$ cat src/rtl/countdown_timer_bcd_if.sv
// Control inputs and BCD digit outputs of countdown_timer_bcd.
// master drives presets and controls; slave is the timer itself.
interface countdown_timer_bcd_if;
    logic       tick;
    logic       load;
    logic       start;
    logic       stop;
    logic [0:3] load_sec_ones;
    logic [0:3] load_sec_tens;
    logic [0:3] load_min;
    logic [0:3] sec_ones;
    logic [0:3] sec_tens;
    logic [0:3] min;
    logic       running;
    logic       zero;
    logic       done;

    modport master (
        output tick, load, start, stop, load_sec_ones, load_sec_tens, load_min,
        input  sec_ones, sec_tens, min, running, zero, done
    );

    modport slave (
        input  tick, load, start, stop, load_sec_ones, load_sec_tens, load_min,
        output sec_ones, sec_tens, min, running, zero, done
    );
endinterface

$ cat src/rtl/countdown_timer_bcd.sv
// M:SS BCD countdown with load/start/pause/cancel; PRESCALER_EN derives the tick from clk.
// Latency: every effect is visible one cycle after the triggering edge.
// No backpressure: inputs are sampled every cycle, priority reset > stop > load > start > tick.
module countdown_timer_bcd #(
    parameter int MAX_MIN       = 9,
    parameter int TICKS_PER_SEC = 50000000
) (
    input  logic                  clk,
    input  logic                  reset,
    countdown_timer_bcd_if.slave  bus
);
    if (MAX_MIN < 0 || MAX_MIN > 9) begin : g_bad_max_min
        $error("MAX_MIN must be in 0..9");
    end
    if (TICKS_PER_SEC < 1) begin : g_bad_ticks
        $error("TICKS_PER_SEC must be at least 1");
    end

    typedef enum logic [1:0] {IDLE, RUN, PAUSE, DONE} state_t;

    localparam logic [0:3] MAX_MIN_D = 4'(MAX_MIN);

    state_t     state;
    logic [0:3] sec_ones;
    logic [0:3] sec_tens;
    logic [0:3] min;
    logic       running;
    logic       done;
    logic       zero;
    logic       sec_tick;
    logic       last_sec;

    assign zero     = (min == 4'd0) && (sec_tens == 4'd0) && (sec_ones == 4'd0);
    assign last_sec = (min == 4'd0) && (sec_tens == 4'd0) && (sec_ones == 4'd1);

`ifdef PRESCALER_EN
    localparam int PW = (TICKS_PER_SEC > 1) ? $clog2(TICKS_PER_SEC) : 1;
    localparam logic [PW-1:0] PRESC_LAST = PW'(TICKS_PER_SEC - 1);

    logic [PW-1:0] presc;

    assign sec_tick = (state == RUN) && (presc == PRESC_LAST);

    // Holding at zero outside RUN also gives the clear on entry to RUN.
    always_ff @(posedge clk) begin
        if (reset || state != RUN || bus.stop) begin
            presc <= '0;
        end else if (presc == PRESC_LAST) begin
            presc <= '0;
        end else begin
            presc <= presc + PW'(1);
        end
    end
`else
    assign sec_tick = bus.tick;
`endif

    function automatic logic [0:3] sat(input logic [0:3] v, input logic [0:3] lim);
        return (v > lim) ? lim : v;
    endfunction

    always_ff @(posedge clk) begin
        if (reset) begin
            state    <= IDLE;
            sec_ones <= 4'd0;
            sec_tens <= 4'd0;
            min      <= 4'd0;
            running  <= 1'b0;
            done     <= 1'b0;
        end else begin
            done <= 1'b0;
            case (state)
                IDLE, PAUSE: begin
                    if (bus.stop) begin
                        state    <= IDLE;
                        sec_ones <= 4'd0;
                        sec_tens <= 4'd0;
                        min      <= 4'd0;
                    end else if (bus.load) begin
                        sec_ones <= sat(bus.load_sec_ones, 4'd9);
                        sec_tens <= sat(bus.load_sec_tens, 4'd5);
                        min      <= sat(bus.load_min, MAX_MIN_D);
                    end else if (bus.start && !zero) begin
                        state   <= RUN;
                        running <= 1'b1;
                    end
                end
                RUN: begin
                    if (bus.stop) begin
                        state   <= PAUSE;
                        running <= 1'b0;
                    end else if (sec_tick) begin
                        // Count is never 0:00 here, so the minutes borrow cannot underflow.
                        if (sec_ones != 4'd0) begin
                            sec_ones <= sec_ones - 4'd1;
                        end else begin
                            sec_ones <= 4'd9;
                            if (sec_tens != 4'd0) begin
                                sec_tens <= sec_tens - 4'd1;
                            end else begin
                                sec_tens <= 4'd5;
                                min      <= min - 4'd1;
                            end
                        end
                        if (last_sec) begin
                            state   <= DONE;
                            running <= 1'b0;
                            done    <= 1'b1;
                        end
                    end
                end
                DONE: begin
                    if (bus.stop) begin
                        state <= IDLE;
                    end else if (bus.load) begin
                        state    <= IDLE;
                        sec_ones <= sat(bus.load_sec_ones, 4'd9);
                        sec_tens <= sat(bus.load_sec_tens, 4'd5);
                        min      <= sat(bus.load_min, MAX_MIN_D);
                    end
                end
                default: begin
                    state   <= IDLE;
                    running <= 1'b0;
                end
            endcase
        end
    end

    assign bus.sec_ones = sec_ones;
    assign bus.sec_tens = sec_tens;
    assign bus.min      = min;
    assign bus.running  = running;
    assign bus.zero     = zero;
    assign bus.done     = done;
endmodule

$ cat src/flat_wrapper.sv
// flat-port wrapper written by rule: the top's interface ports become plain ports
module countdown_timer_bcd_flat 
#(
    parameter int MAX_MIN       = 9,
    parameter int TICKS_PER_SEC = 50000000
)
  (clk, reset, bus_tick, bus_load, bus_start, bus_stop, bus_load_sec_ones, bus_load_sec_tens, bus_load_min, bus_sec_ones, bus_sec_tens, bus_min, bus_running, bus_zero, bus_done);
  countdown_timer_bcd_if bus_i ();
  input  logic clk;
  input  logic reset;
  input wire logic [$bits(bus_i.tick)-1:0] bus_tick;
  input wire logic [$bits(bus_i.load)-1:0] bus_load;
  input wire logic [$bits(bus_i.start)-1:0] bus_start;
  input wire logic [$bits(bus_i.stop)-1:0] bus_stop;
  input wire logic [$bits(bus_i.load_sec_ones)-1:0] bus_load_sec_ones;
  input wire logic [$bits(bus_i.load_sec_tens)-1:0] bus_load_sec_tens;
  input wire logic [$bits(bus_i.load_min)-1:0] bus_load_min;
  output wire logic [$bits(bus_i.sec_ones)-1:0] bus_sec_ones;
  output wire logic [$bits(bus_i.sec_tens)-1:0] bus_sec_tens;
  output wire logic [$bits(bus_i.min)-1:0] bus_min;
  output wire logic [$bits(bus_i.running)-1:0] bus_running;
  output wire logic [$bits(bus_i.zero)-1:0] bus_zero;
  output wire logic [$bits(bus_i.done)-1:0] bus_done;
  assign bus_i.tick = bus_tick;
  assign bus_i.load = bus_load;
  assign bus_i.start = bus_start;
  assign bus_i.stop = bus_stop;
  assign bus_i.load_sec_ones = bus_load_sec_ones;
  assign bus_i.load_sec_tens = bus_load_sec_tens;
  assign bus_i.load_min = bus_load_min;
  assign bus_sec_ones = bus_i.sec_ones;
  assign bus_sec_tens = bus_i.sec_tens;
  assign bus_min = bus_i.min;
  assign bus_running = bus_i.running;
  assign bus_zero = bus_i.zero;
  assign bus_done = bus_i.done;
  countdown_timer_bcd #(.MAX_MIN(MAX_MIN), .TICKS_PER_SEC(TICKS_PER_SEC)) u_core (.clk(clk), .reset(reset), .bus(bus_i));
endmodule
$ cat config.mk
export PLATFORM = ihp-sg13g2
export DESIGN_NAME = countdown_timer_bcd_flat
export DESIGN_NICKNAME = d
export VERILOG_FILES = /design/src/rtl/countdown_timer_bcd_if.sv /design/src/rtl/countdown_timer_bcd.sv /design/src/flat_wrapper.sv
export SDC_FILE = /design/constraint.sdc
export NUM_CORES = 1
export LEC_CHECK = 0
export BUFFER_PORTS_ARGS = -buffer_cell sg13g2_buf_2
export CORE_AREA = 18 18 81 84
export DETAILED_ROUTE_END_ITERATION = 10
export DIE_AREA = 0 0 99 102
export MAX_ROUTING_LAYER = Metal4
export PLACE_DENSITY = 0.89
export SYNTH_ARGS = -nofsm -noshare
export SYNTH_HDL_FRONTEND = slang
export SYNTH_SLANG_ARGS = --single-unit
$ cat constraint.sdc
create_clock -name clk -period 1.75 [get_ports clk]
set_input_delay 0.175 -clock clk [delete_from_list [all_inputs] [get_ports clk]]
set_output_delay 0.175 -clock clk [all_outputs]
set_load 0.05 [all_outputs]
==> results.ini, run 1 <==
[power]
p_sw_uw = 211
p_int_uw = 633
swShare = 0.250
seq_power_share = 0.626
total_power_uw = 844
leakage_nw = 103
ir_drop_v = 0.00234
power_density_nw_per_um2 = 334
comb_power_share = 0.216
clock_power_share = 0.158

[logic_synthesis]
ys_ff_latch = 16
synth_area_leaders = dfrbpq_1 (37%), o21ai_1 (9.1%), a21oi_1 (8.6%)
ys.flop_type = dfrbpq_1
synth_top_area_frac = 0.373
synth_cells = 158
seq_area_frac_synth = 0.373
syn_area_per_cell_sq_um = 13.3
yosysWarnings = 1
synth_cell_types = 30
synth_top_cell_by_area = dfrbpq_1
synthesis.area_sq_um = 2100

[routing]
vias = 1273
avgViaCountPerCell = 6.03
dr.pass1.iters = 4
wl_microns = 4630
drt.antenna.violating_nets = 0
drt_iter0_drc = 179
wl_per_cell_microns = 21.9
route.detailed.drc = 0

[global_routing]
grt_max_degree = 9
antenna_found_initial = 0
grt_pass1_vias = 1284
overflow = 0
grt_usage = 0.0949
grt_first_pass_wirelength_microns = 7680

[timing]
hold_viol_final = 0
period_needed_ns = 1.36
max_slew.worst_pin.slew_ns = 0.422
fin_skew_ns = 0.00527
setup_violations = 0
relSlewSlack = 0.832
period_share = 0.777
slew_violations = 0
max_freq_mhz = 735
rsz0062_at_grt = no
finalSetupTns_ns = 0
drv_fanout = 0

[placed_design]
hpwl_microns = 3760
portBuffers = 32
routabilityCongestion = 0.628

[die]
start_util = 0.524
dieWidth_microns = 99
dieArea_sq_um = 10100
row_count = 17
die_h_microns = 102
design.core.area_sq_um = 4010
ios = 33
taps = 0

[clocking]
cts_setup_buffers = 0
root_buffer = buf_2
cts-buffers-inserted = 5
cts_buffer_depth = 2
tritoncts = done
htree_levels = 2
cts_resized = 0
cts_sinks = 16
hold_buffers = 0
clk_latency_ns = 0.18
path_clk_slew_ns = 0.05

[layout]
synthToLayoutAreaGrowth_pct = 20.5
layout.nets = 231
layout-drive-gt1-share = 0.190
diodes = 0

[setup_path]
critPathCaptureType = output pin
crit_required_ns = 1.57
path_max_fanout = 7
critical_path_class = reg2out
cp.arrival_ns = 1.19
start_kind = register

[run_status]
outcome = finished, final reports clean

[run]
drv_cap = 0

[hold_path]
hold_path.class = in2reg

==> registers in the layout, summed over array words and instances (netlist names) <==
signal               cells
u_core.bus.done          1
u_core.state             2
u_core.bus.running       1
u_core.bus.sec_tens      4
u_core.bus.min           4
u_core.bus.sec_ones      4
==> kinds of logic after synthesis <==
family	Yosys count	synth area share
flip-flops	16	0.373
multiplexers	1	0.00864
AND/OR/NAND/NOR	71	0.309
buffers and inverters	17	0.0605
other	1	0.00346
AO/OA/AOI/OAI	50	0.232
XOR/XNOR	2	0.0138
==> routing by layer <==
| layer | wire (microns) | global-route usage | up-vias |
|---|---|---|---|
| Metal1 | - | - | 667 |
| Metal2 | 2300 | 0.171 | 552 |
| Metal3 | 2010 | 0.107 | 54 |
| Metal4 | 312 | 0.00376 | 0 |
| Metal5 | 0 | - | - |
==> path summary, 6_finish.rpt <==
| kind | cells after the start | slack (ns) | endpoint | start |
|---|---|---|---|---|
| setup reg to reg | 6 | 0.40 | u_core.bus.sec_tens[2] | u_core.state[0] |
| hold / removal | 2 | 0.14 | u_core.bus.done | bus_stop |
| hold reg to reg | 2 | 0.31 | u_core.bus.running | u_core.bus.running |
| setup / recovery | 4 | 0.39 | bus_zero | u_core.bus.min[3] |
==> power groups by stage <==
stage | registers, mW | clock network (mW) | logic, mW
after floorplan | 0.556 | 0 | 0.106
after global placement | 0.534 | 0 | 0.178
after detailed placement | 0.535 | 0 | 0.180
after CTS | 0.528 | 0.139 | 0.181
after global routing | 0.529 | 0.154 | 0.200
final | 0.528 | 0.133 | 0.183
==> final cells by class <==
type                            count  area [sq um]
Multi-Input combinational cell    124          1180
Timing Repair Buffer               40           348
Fill cell                         228          1480
Clock buffer                        5          45.4
Sequential cell                    16           784
Tie cell                           16           116
Inverter                           10          54.4
==> synth_stat cells, types with 2 or more instances <==
| cell | count |
|---|---|
| o21ai_1 | 21 |
| nand2_1 | 9 |
| dfrbpq_1 | 16 |
| a22oi_1 | 4 |
| nor3_1 | 14 |
| nor4_1 | 4 |
| and2_1 | 4 |
| inv_1 | 10 |
| buf_1 | 3 |
| nand4_1 | 4 |
| nand2b_1 | 7 |
| a221oi_1 | 3 |
| xnor2_1 | 2 |
| a21oi_1 | 20 |
| buf_2 | 3 |
| nor2_1 | 15 |
| or2_1 | 2 |
| nand3_1 | 5 |
==> worst max-delay path: stages, from the launching register on <==
cell and delay [ns]:
dfrbpq_1 0.24, nor4_1 0.39, inv_1 0.12, nor2_1 0.09
buf_2 0.16
==> per-stage QoR <==
step	cells	setup slack, ns	util	area [sq um]	hold slack, ns
after floorplan	173	0.495	-	2210	0.228
after CTS	211	0.409	0.631	2530	0.131
final	211	0.389	0.631	2530	0.138
after detailed placement	206	0.426	0.619	2480	0.290
after global routing	211	0.275	0.631	2530	0.120
after global placement	206	0.441	0.619	2480	0.283
==> placed cells by master (no fill, tap or decap), drive strengths merged <==
cell type  Yosys  final
inv           10     10
and4           1      1
or2            2      2
nand2          9      9
o21ai         21     21
nand3          5      5
buf            7     45
nor3          14     14
a22oi          4      4
nand2b         7      7
a21o           1      1
and2           5      5
nor4           5      5
tiehi          1     16
nand4          4      4
xnor2          2      2
a221oi         3      3
nor2b          1      1
or4            1      1
a21oi         21     21
nor2          15     15
nand3b         1      1
dfrbpq        16     16
mux2           1      1
and3           1      1
Note: power is estimated with default switching activity, not from simulation.
==> run 2, diff against run 1 <==
- CORE_AREA: 18 18 81 84 -> unset
- CORE_UTILIZATION: unset -> 49
- DIE_AREA: 0 0 99 102 -> unset
- PLACE_DENSITY: 0.89 -> 0.85
- clock period: 1.75 -> 1.2 ns (I/O delays scaled with it)
==> results.ini, run 2 (synthesis results as in run 1) <==
[run_status]
outcome = finished, final reports clean

[clocking]
path_clk_slew_ns = 0.05
cts-buffers-inserted = 5
root_buffer = buf_2
clk_latency_ns = 0.19
cts_buffer_depth = 2
tritoncts = done
htree_levels = 2
cts_sinks = 16
hold_buffers = 0

[setup_path]
rr_startpoint = u_core.bus.sec_tens[1]
r2r_slack_ns = 0.1
slowest_stage = dfrbpq_1
path_buf_inv = 0
critPathCaptureType = register
cp.arrival_ns = 1.17
worstPathCellList = nor4_2, and2_2, a21oi_2, nand3b_1, a21oi_1
r2r_cells = 5
start_kind = register
crit_family = simple AND/OR/NAND/NOR gates
critical_path_class = reg2reg
timing.rr.end = u_core.state[1]
crit_required_ns = 1.26
path_max_fanout = 6
critPathMaxStageDelay_ns = 0.25

[layout]
synthToLayoutAreaGrowth_pct = 26.4
post-route-util = 0.677
multi_input_area_sq_um = 1210
final_cell_mix = buf_2 (39), o21ai_1 (21), a21oi_1 (20), buf_1 (16), tiehi (16)
seqCellArea_sq_um = 786
fin_area_sq_um = 2650
layout.nets = 242
stdcell_count = 222
diodes = 0
layout-drive-gt1-share = 0.221
nFillCells = 218
reg_top3 = u_core.bus.min (4), u_core.bus.sec_ones (4), u_core.bus.sec_tens (4)
layout_commonest_cell = buf_2

[hold_path]
hold_depth = 2
min_to = u_core.state[0]
worstHoldStart = bus_stop
hold_path.class = in2reg

[timing]
slew_violations = 0
period_share = 0.918
hold_ws_ns = 0.0950
setup_violations = 0
finalSetupTns_ns = 0
max_slew.worst_pin.slew_ns = 0.220
fin_ws_ns = 0.0989
relSlewSlack = 0.912
period_needed_ns = 1.10
hold_viol_final = 0
drv_fanout = 0
fin_skew_ns = 0.00718
max_freq_mhz = 908

[power]
p_int_uw = 942
clock_power_share = 0.154
ir_drop_v = 0.00672
p_sw_uw = 324
leakage_nw = 88.3
seq_power_share = 0.610
total_power_mw = 1.27
swShare = 0.256
power_density_nw_per_um2 = 477
comb_power_share = 0.236

[routing]
dr.pass1.iters = 4
avgViaCountPerCell = 6.27
drt.antenna.violating_nets = 0
wl_per_cell_microns = 24.0
metal2Wirelength_microns = 2740
metal4RoutedLength_microns = 509
wl_microns = 5320
vias = 1392
route.detailed.drc = 0
top_layer_used = Metal4
drt_iter0_drc = 289
metal3_length_microns = 2070

[die]
start_util = 0.536
ios = 33
design.core.area_sq_um = 3920
die_h_microns = 100
dieArea_sq_um = 10100
dieWidth_microns = 100
taps = 0
row_count = 16

[global_routing]
grt_max_degree = 9
grt_usage = 0.107
grt_pass1_vias = 1321
grt_first_pass_wirelength_microns = 8260
overflow = 0
antenna_found_initial = 0

[placed_design]
portBuffers = 32
place_area_sq_um = 2560
routabilityCongestion = 0.627
post-place-cells = 216
place_ws_ns = 0.0642
hpwl_microns = 4230

[run]
drv_cap = 0

run 2: what timing repair did:
| action | 4_1_cts | 5_1_grt |
|---|---|---|
| endpoints found under the setup margin | 0 | 12 |
| gates resized for setup | 0 | 9 |
| setup buffers | 0 | 1 |
run 2: how the worst max path moves through the flow:
stage,from,end,slack (ns),cells past startpoint
after floorplan,u_core.bus.sec_ones[3],bus_zero,0.0002,4
after global placement,u_core.bus.sec_tens[3],u_core.bus.min[0],0.13,5
after detailed placement,u_core.bus.sec_tens[1],u_core.bus.min[0],0.06,5
after CTS,u_core.bus.sec_tens[1],bus_zero,0.02,4
after global routing,u_core.state[1],u_core.bus.min[2],-0.006,6
final,u_core.bus.sec_tens[1],u_core.state[1],0.1,5
run 2: metal layers:
metal / global-route usage / vias to the layer above
Metal1: - / 692
Metal2: 0.209 / 608
Metal3: 0.109 / 92
Metal4: 0.00346 / 0
Metal5: - / -
run 2: power groups by stage:
stage / clock network, mW / logic (mW) / registers (mW)
6_report: 0.195 / 0.299 / 0.772
3_5_place_dp: 0 / 0.278 / 0.780
3_3_place_gp: 0 / 0.271 / 0.778
2_1_floorplan: 0 / 0.154 / 0.811
5_1_grt: 0.227 / 0.325 / 0.774
4_1_cts: 0.204 / 0.280 / 0.770
run 2: layout make-up:
type,count,area share
repair buffers,51,0.166
multi-input cells,124,0.457
flip-flops and latches,16,0.296
clock buffers,5,0.0171
inverters,10,0.0205
tie cells,16,0.0438
==> run 3, diff against run 2 <==
- ABC_AREA: unset -> 1
- CORE_UTILIZATION: 49 -> 48
- PLACE_DENSITY: 0.85 -> 0.84
- SETUP_SLACK_MARGIN: unset -> 0.05
==> results.ini, run 3 <==
[placed_design]
place_ws_ns = 0.130
portBuffers = 32
routabilityCongestion = 0.597
hpwl_microns = 3520

[global_routing]
antenna_found_initial = 0
grt_max_degree = 8
grt_pass1_vias = 1244
overflow = 0
grt_first_pass_wirelength_microns = 6830
grt_usage = 0.0874

[die]
taps = 0
die_h_microns = 101
ios = 33
dieWidth_microns = 101
design.core.area_sq_um = 3950
dieArea_sq_um = 10100
start_util = 0.524
row_count = 16

[routing]
wl_microns = 4360
drt_iter0_drc = 45
wl_per_cell_microns = 18.8
dr.pass1.iters = 4
route.detailed.drc = 0
avgViaCountPerCell = 5.15
drt.antenna.violating_nets = 0
vias = 1194

[clocking]
cts-buffers-inserted = 5
hold_buffers = 0
root_buffer = buf_2
clk_latency_ns = 0.18
path_clk_slew_ns = 0.05
htree_levels = 2
cts_buffer_depth = 2
cts_sinks = 16
tritoncts = done

[setup_path]
cp.arrival_ns = 1.15
path_max_fanout = 5
critical_path_class = reg2reg
start_kind = register
critPathCaptureType = register
crit_required_ns = 1.27

[logic_synthesis]
synth_top_cell_by_area = dfrbpq_1
synth_area_leaders = dfrbpq_1 (38%), nand2_1 (8.8%), o21ai_1 (7.0%)
yosysMostFrequentCell = nand2_1
ys_ff_latch = 16
synth_cells = 168
syn_area_per_cell_sq_um = 12.3
yosysWarnings = 1
seq_area_frac_synth = 0.379
synth.cells.most_frequent = nand2_1 (25), inv_1 (23), nor2_1 (17)
synthesis.area_sq_um = 2070
synth_top_area_frac = 0.379
ys.flop_type = dfrbpq_1
synth_cell_types = 23

[layout]
post-route-util = 0.666
reg_top3 = u_core.bus.min (4), u_core.bus.sec_ones (4), u_core.bus.sec_tens (4)
diodes = 0
final_cell_mix = buf_2 (36), nand2_1 (24), inv_1 (23), nor2_1 (17)
layout-drive-gt1-share = 0.297
layout.nets = 252
synthToLayoutAreaGrowth_pct = 27.2
layout_commonest_cell = buf_2

[run]
drv_cap = 0

[timing]
rsz0062_at_grt = no
period_share = 0.903
max_freq_mhz = 922
max_slew.worst_pin.slew_ns = 0.190
hold_viol_final = 0
fin_skew_ns = 0.00723
period_needed_ns = 1.08
fin_ws_ns = 0.116
drv_fanout = 0
finalSetupTns_ns = 0
setup_violations = 0
slew_violations = 0
relSlewSlack = 0.924

[power]
power_density_nw_per_um2 = 573
total_power_mw = 1.51
ir_drop_v = 0.00359
leakage_nw = 90.8

[run_status]
outcome = finished, final reports clean

[hold_path]
hold_path.class = in2reg

==> run 3: cell types whose count changed in the layout (fill, tap and decap cells not counted), sizes merged, moves of 5 or more <==
| cell | before | now |
|---|---|---|
| nand2 | 9 | 31 |
| o21ai | 21 | 16 |
| buf | 56 | 50 |
| nor3 | 14 | 7 |
| inv | 10 | 27 |
| a21oi | 21 | 15 |
| nor2 | 15 | 29 |
==> run 3: cell type report <==
| cell class | count | area [sq um] |
|---|---|---|
| Tie cell | 16 | 116 |
| Multi-Input combinational cell | 123 | 1110 |
| Timing Repair Buffer | 45 | 399 |
| Clock buffer | 5 | 45.4 |
| Sequential cell | 16 | 797 |
| Inverter | 27 | 161 |
| Fill cell | 234 | 1320 |
==> run 3: final timing paths <==
check,start,end,slack (ns),cells past startpoint
worst min register to register,u_core.bus.sec_tens[0],u_core.bus.sec_tens[0],0.30,2
worst min-delay path,reset,u_core.bus.sec_ones[1],0.11,2
worst max-delay path,u_core.bus.sec_ones[3],u_core.bus.min[2],0.12,8
worst max register to register,u_core.bus.sec_ones[3],u_core.bus.min[2],0.12,8
==> run 3: worst max-delay path, stage by stage (launching register included) <==
cell and delay (ns):
dfrbpq_2 0.21, nor2_2 0.09, nand2_2 0.07, nor2_2 0.11, nor2_2 0.08, nor2_2 0.12
nand2_2 0.09, a21o_1 0.13, a21oi_2 0.06
==> run 3: what timing repair did <==
item / 4_1_cts / 5_1_grt
setup buffers: 0 / 9
resized for setup: 0 / 10
endpoints found under the setup margin: 0 / 9
==> run 3: logic make-up after synthesis <==
family | count (synthesis) | synth area share
AOI/OAI and AO/OA | 38 | 0.181
xor gates and xnor gates | 1 | 0.00702
buffers and inverters | 28 | 0.0816
DFF | 16 | 0.379
other | 1 | 0.00351
and+or+nand+nor | 84 | 0.348
==> run 3: per-stage QoR <==
step / hold slack, ns / std cells / instance area (sq um)
2_1_floorplan: 0.178 / 183 / 2180
3_3_place_gp: 0.285 / 218 / 2490
3_5_place_dp: 0.292 / 218 / 2490
4_1_cts: 0.101 / 223 / 2530
5_1_grt: 0.0891 / 232 / 2630
6_report: 0.107 / 232 / 2630
==> run 3: routing by layer <==
metal | GRT usage | share of wire | routed length, microns | vias up
Metal5 | - | 0 | 0 | -
Metal4 | 0 | 0.018 | 77 | 0
Metal3 | 0.104 | 0.44 | 1910 | 14
Metal2 | 0.152 | 0.54 | 2370 | 513
Metal1 | - | - | - | 667
==> run 3: power breakdown <==
group | total (mW) | switching, mW | internal (mW)
logic | 0.488 | 0.309 | 0.179
clock network | 0.197 | 0.115 | 0.0823
registers | 0.823 | 0.0328 | 0.790
